### config.mk
export PLATFORM = asap7
export DESIGN_NAME = polar_encoder
export DESIGN_NICKNAME = d
export VERILOG_FILES = /design/src/rtl/polar_encoder.sv
export SDC_FILE = /design/constraint.sdc
export NUM_CORES = 1
export LEC_CHECK = 0
export BUFFER_PORTS_ARGS = -buffer_cell BUFx2_ASAP7_75t_R
export CORE_MARGIN = 1
export CORE_UTILIZATION = 60
export CORNER = BC
export DETAILED_ROUTE_END_ITERATION = 10
export PLACE_DENSITY = 0.9
export SYNTH_ARGS = -nofsm -noshare
export SYNTH_HDL_FRONTEND = slang
export SYNTH_SLANG_ARGS = --single-unit
### constraint.sdc
# times in ps, capacitances in fF
create_clock -name clk -period 495 [get_ports clk]
set_input_delay 99 -clock clk [delete_from_list [all_inputs] [get_ports clk]]
set_output_delay 99 -clock clk [all_outputs]
set_load 5 [all_outputs]
### src/rtl/polar_encoder.sv
// Serial-in, parallel-out polar encoder: loads K info bits into non-frozen u positions, runs LOG_N butterfly stages, presents cw.
// Latency: LOG_N cycles from K-th accept to out_valid. cw is held until the out handshake, and no input is accepted until then.
module polar_encoder #(
  parameter int                       LOG_N     = 3,
  parameter logic [(2**LOG_N)-1:0]    INFO_MASK = 8'hE8
) (
  input  logic                        clk,
  input  logic                        rst_n,
  input  logic                        in_valid,
  output logic                        in_ready,
  input  logic                        in_bit,
  output logic                        out_valid,
  input  logic                        out_ready,
  output logic [(2**LOG_N)-1:0]       cw
);

  localparam int N  = 2**LOG_N;
  localparam int K  = $countones(INFO_MASK);
  localparam int CW = (K + 1 > 1) ? $clog2(K + 1) : 1;
  localparam int SW = $clog2(LOG_N + 1);

  localparam logic [1:0] S_LOAD = 2'd0;
  localparam logic [1:0] S_ENC  = 2'd1;
  localparam logic [1:0] S_OUT  = 2'd2;

  if (K < 1 || LOG_N < 1 || LOG_N > 10) begin : g_param_err
    $error("polar_encoder: need K >= 1 and LOG_N in 1..10");
  end

  // Number of information positions strictly below idx: the accept order of that position.
  function automatic int rank_of(input int idx);
    int r;
    r = 0;
    for (int j = 0; j < idx; j++) begin
      if (INFO_MASK[j]) r++;
    end
    return r;
  endfunction

  logic [1:0]    state;
  logic [N-1:0]  v;
  logic [CW-1:0] info_cnt;
  logic [SW-1:0] stg_cnt;

  assign in_ready  = rst_n && (state == S_LOAD);
  assign out_valid = (state == S_OUT);
  assign cw        = (state == S_OUT) ? v : '0;

  always_ff @(posedge clk or negedge rst_n) begin
    if (!rst_n) begin
      state    <= S_LOAD;
      v        <= '0;
      info_cnt <= '0;
      stg_cnt  <= '0;
    end else begin
      case (state)
        S_LOAD: begin
          if (in_valid) begin
            for (int i = 0; i < N; i++) begin
              if (INFO_MASK[i] && (info_cnt == CW'(rank_of(i)))) v[i] <= in_bit;
            end
            info_cnt <= info_cnt + 1'b1;
            if (info_cnt == CW'(K - 1)) state <= S_ENC;
          end
        end
        S_ENC: begin
          // In-place butterfly: each stage folds the upper half of every 2^(s+1) block into the lower half.
          for (int s = 0; s < LOG_N; s++) begin
            if (stg_cnt == SW'(s)) begin
              for (int i = 0; i < N; i++) begin
                if (((i >> s) & 1) == 0) v[i] <= v[i] ^ v[i + (1 << s)];
              end
            end
          end
          if (stg_cnt == SW'(LOG_N - 1)) begin
            stg_cnt <= '0;
            state   <= S_OUT;
          end else begin
            stg_cnt <= stg_cnt + 1'b1;
          end
        end
        S_OUT: begin
          if (out_ready) begin
            state    <= S_LOAD;
            v        <= '0;
            info_cnt <= '0;
          end
        end
        default: state <= S_LOAD;
      endcase
    end
  end

endmodule

After elaboration in Yosys (flattened, before gate mapping)
Index checks and enable logic that the tools add are counted.
{"block": "op_classes", "add_sub_neg": 2, "mul": 0, "div": 0, "n_lt_le_gt_ge": 0, "n_eq_ne": 20, "shifts": 0, "n_mux": 29, "bitwise": 12, "n_reduce_logical": 17}
{"op": "two-way mux 8 bit", "n": 2}
{"op": "AND reduction 3 bit", "n": 5}
{"op": "AND reduction 5 bit", "n": 3}
{"op": "two-way mux 2 bit", "n": 7}
{"op": "one-hot mux 2 bit (3 select lines)", "n": 2}
{"op": "one-hot mux 3 bit (2 select lines)", "n": 2}
{"op": "XOR 1 bit", "n": 12}
{"op": "inequality test 2 x 1 -> 1 bit (second input constant)", "n": 5}
{"op": "two-way mux 1 bit", "n": 9}
{"op": "two-way mux 3 bit", "n": 3}
{"op": "inequality test 3 bit (second input constant)", "n": 3}
{"op": "inequality test 2 bit (second input constant)", "n": 4}
{"op": "AND reduction 4 bit", "n": 2}
{"op": "equality test 3 x 2 -> 1 bit (second input constant)", "n": 2}
{"op": "equality test 2 x 1 -> 1 bit (second input constant)", "n": 2}
{"op": "equality test 2 bit (second input constant)", "n": 2}
{"op": "zero test 2 bit", "n": 2}
{"op": "two-way mux 4 bit", "n": 1}
{"op": "inequality test 4 bit (second input constant)", "n": 1}
{"op": "one-hot mux 1 bit (2 select lines)", "n": 2}
{"op": "nonzero test 2 bit", "n": 2}
{"op": "adder 3 x 1 -> 3 bit (second input constant)", "n": 1}
{"op": "equality test 3 x 1 -> 1 bit (second input constant)", "n": 1}
{"op": "zero test 3 bit", "n": 1}
{"op": "other kinds (4)", "n": 4}
{"block": "totals", "regBits": 15, "latchBits": 0, "ram_bits": 0, "rom_bits": 0, "input_bits": 5, "out_inout_bits": 10, "elab_cells": 91, "n_memories": 0}

Depth between registers and ports, before layout
Gate-level depths: netlist (run 1).
{"block": "logic_depth", "depth_word": 5, "ltp_mapped": 6, "mapped_depth_nobuf": 5}

Worst setup path after synthesis (run 1)
No wires, ideal clock.
{"block": "synth_timing", "path_kind": "in2out", "startpoint": "input rst_n", "endpoint": "output in_ready", "arrival_ps": 128.4, "required_time_ps": 396.0, "setup_slack_ps": 267.6, "path_stages": 1, "n_path_buf": 0, "path_cell_list": "AND3x1"}
{"block": "synth_via", "elab_chain_cells": 1}
{"element": "from (decl)", "line": "8", "source": "input logic rst_n,"}
{"element": "logical AND 1 bit", "line": "45", "source": "assign in_ready = rst_n && (state == S_LOAD);"}
{"element": "to (decl)", "line": "10", "source": "output logic in_ready,"}
Every way passes these cells.

Worst setup path after layout (run 1)
{"block": "layout_timing", "startpoint": "register state[1]", "endpoint": "output cw[6]"}
{"block": "layout_via", "elab_chain_cells": 2}
{"element": "from (decl)", "line": "40", "source": "logic [1:0] state;"}
{"element": "from (signal assigned)", "line": "51", "source": "state <= S_LOAD;"}
{"element": "from (signal assigned)", "line": "63", "source": "if (info_cnt == CW'(K - 1)) state <= S_ENC;"}
{"element": "from (signal assigned)", "line": "77", "source": "state <= S_OUT;"}
{"element": "equality test 2 bit", "line": "47", "source": "assign cw = (state == S_OUT) ? v : '0;"}
{"element": "two-way mux 8 bit", "line": "47"}
{"element": "to (decl)", "line": "14", "source": "output logic [(2**LOG_N)-1:0] cw"}
Every way passes these cells.

==> results.yml, run 1 <==
global_routing:
  gr-usage-all-layers_pct: 7.83
  grt_pass1_vias: 1109
  grt_first_pass_wirelength_um: 515
  grt_start_max_net_pins: 21
  overflow: 0
die:
  start_util_pct: 65.0
  die_width_um: 7.20
  dieArea_um2: 51.8
  rows: 18
  die_h_um: 7.20
  fp.coreArea_um2: 24.9
  io_pins: 15
worst_setup_path:
  arrival_ps: 237
  r2r-start: "state[1]"
  end_kind: "primary output"
  reg2reg_depth: 5
  critPathLaunchType: "flop"
  crit_type: "flop to primary output"
  crit_chain: "INVx1 > NAND2x1 > NOR2x1 > BUFx2"
  crit_start: "state[1]"
  crit_slowest_cell: "DFFASRHQNx1"
  crit_path_max_fanout: 20
  slowest_delay_ps: 88
  required_ps: 396
hold_path:
  worstHoldStart: "v[4]"
  hold_depth: 1
  hold_class: "flop to flop"
finish:
  diodes: 0
  multi_input_area_um2: 9.36
  final_cells: 186
  fin_util_pct: 75.0
  drive_gt1_share_pct: 27.3
  layout_commonest_cell: "AO21x1"
  final_cell_mix: "AO21x1, BUFx2, DFFASRHQNx1, TIEHIx1"
  layout.nets: 156
  fillers: 119
  final-seq-area_um2: 5.69
  area_growth_pct: 15.5
flow_run:
  maxCapViolations: 0
route:
  drt_iter0_drc: 65
  routed_wl_um: 308
  firstDrtPassIters: 3
  via_per_inst: 6.53
  remaining_drc_errors: 0
  num_vias: 1215
  ant_nets: 0
  avgRoutedWirePerCell_um: 1.66
sta:
  tightest_slew_ps: 108
  period_minus_slack_ps: 336
  slew_headroom_pct: 66.2
  rsz0062_at_grt: "no"
  fin_worst_skew_ps: 2.61
  hold_violations: 0
  drv_slew: 0
  setup_violations: 0
  post-route-period-util_pct: 67.9
  worst_slack_ps: 159
  fin_setup_tns_ps: 0
  max_freq_mhz: 2970
placement:
  io_buffers: 14
  pre_cts_ws_ps: 198
  place_hpwl_um: 234
  gp_congestion: 0.525
  dp.cells: 182
clocking:
  htreeDepth: 1
  cts_root_buffer: "BUFx2"
  clock_path_buffers: 2
  cts-buffers-inserted: 3
  clock_latency_ps: 32
  cts.repair.resized: 0
  clk_pin_slew_worst_paths_ps: 21
  cts_tree: "built"
  clkSinkCount: 15
  cts_hold_buffers: 0
  postCtsSetupBuffers: 0
power:
  leakagePower_uw: 0.00961
  p_per_area_mw_per_mm2: 19300
  power_uw: 361
  irDropWorstVdd_mv: 7.46
synthesis:
  ys_seq_elements: 15
  ys_seq_area_share_pct: 35.1
  syn_inst: 123
  syn_area_per_cell_um2: 0.132
  ys_warn_count: 1
  syn_area_um2: 16.2
  synth_cell_types: 28
status:
  status: "finished clean"
state kept, by name, indices dropped and copies added (netlist names):
name and count:
info_cnt 3, state 2, stg_cnt 2, v 8
metrics by stage:
| stage | area (um2) | hold WS [ps] |
|---|---|---|
| 2_1_floorplan | 16.8 | 44.9 |
| 3_3_place_gp | 18.3 | 46.4 |
| 3_5_place_dp | 18.3 | 46.8 |
| 4_1_cts | 18.7 | 47.0 |
| 5_1_grt | 18.7 | 48.3 |
| 6_report | 18.7 | 47.1 |
critical path: cells and delay by family, from the launching register on:
kind	cells	cell delay, ps
simple gates	2	60
buf+inv	2	53
flops	1	88
per-layer routing:
metal	wire length [um]	global-route usage [%]	vias up	part of all wire, %
M2	102	17.9	653	33
M1	-	-	463	-
M3	159	16.1	85	52
M6	0	0	0	0
M4	37	1.56	14	12
M5	9	2.51	0	2.9
M7	0	0	-	0
cells by family (layout without fill, tap and decap cells):
kind of cell | count (synthesis) | in the layout | share of synthesized area [%]
DFF | 15 | 15 | 35.1
AOI/OAI and AO/OA | 42 | 42 | 26.5
and+or+nand+nor | 45 | 45 | 26.3
other | 1 | 15 | 0.270
xor gates and xnor gates | 5 | 5 | 5.04
buffers and inverters | 15 | 28 | 6.84
layout make-up:
class	count	area share, %
Inverter	10	2.57
Timing Repair Buffer	14	5.46
Clock buffer	4	2.42
Multi-Input combinational cell	92	50.0
Sequential cell	15	30.4
Tap cell	36	5.61
Tie cell	15	3.51
path summary, 6_finish.rpt:
path,to,slack [ps]
min in group asynchronous,info_cnt[2],70
setup reg to reg,v[7],281
max in group asynchronous,v[7],413
hold reg to reg,v[4],47
setup / recovery,cw[6],159
hold / removal,v[4],47
power breakdown:
group | switching (uW) | internal [uW] | leakage (uW)
registers | 46.0 | 78.8 | 0.00175
logic | 94.6 | 104 | 0.00749
clock network | 15.5 | 21.8 | 0.000359
Yosys cell counts:
library cell / instances / area share [%]
BUFx4f: 1 / 0.72
TIEHIx1: 1 / 0.27
OAI21x1: 4 / 2.9
OR4x1: 1 / 0.63
AO21x1: 20 / 11
XOR2x2: 1 / 0.99
DFFASRHQNx1: 15 / 35
INVx4: 1 / 0.54
BUFx6f: 3 / 2.7
AO32x1: 1 / 0.72
AND2x2: 8 / 4.3
AOI21x1: 8 / 5.8
AND4x1: 1 / 0.63
AND3x1: 5 / 2.7
AND2x4: 1 / 0.90
AO22x1: 2 / 1.6
OAI22x1: 1 / 0.90
XNOR2x1: 1 / 1.1
OR2x2: 3 / 1.6
AND5x1: 3 / 2.2
BUFx2: 1 / 0.45
OA21x2: 6 / 3.8
INVx1: 9 / 2.4
OR3x1: 5 / 2.7
XNOR2x2: 3 / 3.0
NAND3x1: 2 / 2.0
NOR2x1: 9 / 4.9
NAND2x1: 7 / 3.8
Power figures use the tool's default switching activity.
==> inputs of run 2 (changes only) <==
Settings changed: CORE_UTILIZATION 60 to 52, PLACE_DENSITY 0.9 to 0.84.
Clock period 495 ps to 270 ps, I/O delays scaled along.
==> results.yml, run 2 (synthesis gave the netlist of run 1 again) <==
status:
  status: "finished clean"
route:
  avgRoutedWirePerCell_um: 1.47
  firstDrtPassIters: 3
  wl_m3_um: 141
  ant_nets: 0
  wl_m4_um: 30
  remaining_drc_errors: 0
  routed_wl_um: 282
  via_per_inst: 6.13
  num_vias: 1176
  drt_iter0_drc: 28
  wl_m2_um: 102
die:
  start_util_pct: 54.5
  dieArea_um2: 57.5
  rows: 20
  io_pins: 15
  fp.coreArea_um2: 29.7
  die_width_um: 7.58
  die_h_um: 7.58
finish:
  area_growth_pct: 16.3
  layout.nets: 158
  final_cells: 192
  largestRegisters: "v: 8 flops, info_cnt: 3 flops"
  top_register: "v"
  diodes: 0
  final_cell_mix: "AO21x1, BUFx2, DFFASRHQNx1, TIEHIx1"
  drive_gt1_share_pct: 28.3
  largest_register_ffs: 8
  layout_commonest_cell: "AO21x1"
sta:
  max_freq_mhz: 4380
  drv_slew: 0
  fin_worst_skew_ps: 2.76
  rsz0062_at_grt: "no"
  post-route-period-util_pct: 84.6
  period_minus_slack_ps: 228
  fin_setup_tns_ps: 0
  setup_violations: 0
  hold_violations: 0
  tightest_slew_ps: 76.7
  worst_slack_ps: 41.5
  slew_headroom_pct: 76.0
clocking:
  clock_path_buffers: 2
  clk_pin_slew_worst_paths_ps: 21
  cts-buffers-inserted: 3
  cts_root_buffer: "BUFx2"
  postCtsSetupBuffers: 0
  cts_tree: "built"
  clock_latency_ps: 33
  cts_hold_buffers: 0
  clkSinkCount: 15
  cts.repair.resized: 0
  htreeDepth: 1
placement:
  io_buffers: 14
  place_hpwl_um: 216
  gp_congestion: 0.475
  dp.cells: 188
  pre_cts_ws_ps: 79.0
flow_run:
  maxCapViolations: 0
power:
  p_per_area_mw_per_mm2: 33900
  leakagePower_uw: 0.00967
  irDropWorstVdd_mv: 13.7
global_routing:
  grt_first_pass_wirelength_um: 472
  grt_start_max_net_pins: 20
  gr-usage-all-layers_pct: 6.17
  overflow: 0
  grt_pass1_vias: 1045
hold_path:
  hold_class: "primary input to asynchronous set/reset pin"
worst_setup_path:
  reg2reg_depth: 5
  crit_path_max_fanout: 9
  crit_type: "flop to primary output"
  critPathLaunchType: "flop"
  end_kind: "primary output"
  required_ps: 216
  arrival_ps: 174
-- run 2: area by class of cell --
class                           count  area (um2)
Fill cell                         172        10.9
Multi-Input combinational cell     92        9.36
Sequential cell                    15        5.69
Timing Repair Buffer               16        1.20
Tap cell                           40        1.17
Tie cell                           15       0.656
Inverter                           10       0.481
Clock buffer                        4       0.292
-- run 2: through the flow --
stage,cell area [um2],power [uW],util (%),hold WS (ps)
3_5_place_dp,18.5,592,62.4,46.9
2_1_floorplan,16.8,566,-,37.1
6_report,18.8,638,63.3,24.1
5_1_grt,18.8,660,63.3,25.1
4_1_cts,18.8,638,63.3,25.4
3_3_place_gp,18.5,584,62.4,46.5
-- run 2: report_power, final --
part	switching, uW	internal [uW]
registers	70.3	144
logic	182	194
clock network	28.0	19.8
total	280	358
-- run 2: path summary, 6_finish.rpt --
kind	from	to	slack, ps
max	state[1]	cw[3]	42
min	rst_n	state[1]	24
max reg2reg	stg_cnt[1]	v[0]	77
min reg2reg	v[1]	v[1]	47
max in group asynchronous	rst_n	v[6]	234
min in group clk	out_ready	state[1]	28
-- run 2: metal layers --
metal | vias up | share of wire (%) | GRT usage, %
M7 | - | 0 | 0
M3 | 67 | 50 | 11.7
M5 | 0 | 2.5 | 2.18
M6 | 0 | 0 | 0
M2 | 635 | 36 | 14.6
M1 | 466 | - | -
M4 | 8 | 11 | 1.71
-- run 2: critical path: stages (launching register included) --
cell,delay [ps]
DFFASRHQNx1,46
INVx1,17
NAND2x1,39
NOR2x1,14
BUFx2,22
==> inputs of run 3 (changes only) <==
Settings changed: CORE_UTILIZATION 52 to 58, PLACE_DENSITY 0.84 to 0.88.
Clock period 270 ps to 216 ps, I/O delays scaled along.
==> results.yml, run 3 (synthesis gave the netlist of run 1 again) <==
sta:
  hold_violations: 0
  period_minus_slack_ps: 207
  setup_violations: 0
  tightest_slew_ps: 61.7
  post-route-period-util_pct: 95.9
  slew_headroom_pct: 80.7
  fin_worst_skew_ps: 2.19
  rsz0062_at_grt: "no"
  drv_slew: 0
  fin_setup_tns_ps: 0
  max_freq_mhz: 4830
finish:
  layout_commonest_cell: "AO21x1"
  final_cell_mix: "AO21x1, BUFx2, DFFASRHQNx1, TIEHIx1"
  layout.nets: 161
  final_cells: 193
  final-seq-area_um2: 5.69
  largestRegisters: "v: 8 flops, info_cnt: 3 flops"
  fillers: 159
  top_register: "v"
  area_growth_pct: 18.3
  fin_util_pct: 71.3
  largest_register_ffs: 8
  multi_input_area_um2: 9.42
  diodes: 0
  drive_gt1_share_pct: 30.3
die:
  fp.coreArea_um2: 26.9
  io_pins: 15
  rows: 19
  dieArea_um2: 53.1
  die_width_um: 7.28
  die_h_um: 7.28
  start_util_pct: 60.3
hold_path:
  hold_class: "primary input to flop"
  hold_depth: 2
placement:
  place_hpwl_um: 231
  gp_congestion: 0.529
  io_buffers: 14
  dp.cells: 189
clocking:
  clk_pin_slew_worst_paths_ps: 20
  clock_path_buffers: 2
  cts-buffers-inserted: 3
  clkSinkCount: 15
  postCtsSetupBuffers: 0
  clock_latency_ps: 32
  cts_root_buffer: "BUFx2"
  cts_tree: "built"
  cts.repair.resized: 1
  htreeDepth: 1
  cts_hold_buffers: 0
worst_setup_path:
  crit_path_max_fanout: 9
  r2r_slack_ps: 28
  end_kind: "primary output"
  arrival_ps: 164
  required_ps: 173
  crit_type: "flop to primary output"
  critPathLaunchType: "flop"
  reg2reg_depth: 5
global_routing:
  overflow: 0
  grt_first_pass_wirelength_um: 499
  gr-usage-all-layers_pct: 7.26
  grt_pass1_vias: 1167
  grt_start_max_net_pins: 20
route:
  wl_m2_um: 92
  wl_m3_um: 157
  firstDrtPassIters: 2
  ant_nets: 0
  routed.top_layer: "M5"
  avgRoutedWirePerCell_um: 1.50
  drt_iter0_drc: 7
  routed_wl_um: 289
  num_vias: 1239
  remaining_drc_errors: 0
  wl_m4_um: 31
  via_per_inst: 6.42
power:
  irDropWorstVdd_mv: 19.4
  leakagePower_uw: 0.0101
  p_per_area_mw_per_mm2: 42600
status:
  status: "finished clean"
flow_run:
  maxCapViolations: 0
==> run 3: critical path, stage by stage (launching register included) <==
cell,delay [ps]
DFFASRHQNx1,47
INVx1,21
NAND2x2,28
NOR2x1,12
BUFx2,22
==> run 3: report_power, final <==
part | switching [uW] | leakage [uW] | internal (uW)
Sequential | 84.9 | 0.00175 | 181
Combinational | 238 | 0.00816 | 253
Clock | 34.0 | 0.000174 | 24.7
==> run 3: path summary, 6_finish.rpt <==
kind | startpoint | endpoint
setup / recovery | state[1] | cw[5]
hold / removal | out_ready | state[1]
setup reg to reg | stg_cnt[1] | v[0]
hold reg to reg | v[4] | v[4]
max in group asynchronous | rst_n | stg_cnt[1]
min in group asynchronous | rst_n | v[0]
==> run 3: per-stage QoR <==
stage / setup WS (ps) / hold WS (ps) / area [um2] / total power (uW)
final: 8.87 / 18.5 / 19.2 / 815
after global routing: 2.30 / 17.8 / 19.2 / 841
after CTS: 8.08 / 18.3 / 19.2 / 813
after detailed placement: 29.7 / 47.2 / 18.8 / 755
after global placement: 32.0 / 47.3 / 18.8 / 745
after floorplan: 46.2 / 26.3 / 16.8 / 707
==> run 3: area by class of cell <==
cell class | count | area share, %
Multi-Input combinational cell | 92 | 49.2
Sequential cell | 15 | 29.7
Timing Repair Buffer | 19 | 7.91
Tap cell | 38 | 5.78
Tie cell | 15 | 3.42
Inverter | 10 | 2.51
Clock buffer | 4 | 1.52
==> run 3: per-layer routing <==
| metal | global-route usage, % | up-vias |
|---|---|---|
| M1 | - | 472 |
| M2 | 14.8 | 678 |
| M3 | 16.4 | 76 |
| M4 | 2.03 | 13 |
| M5 | 1.91 | 0 |
| M6 | 0 | 0 |
| M7 | 0 | - |
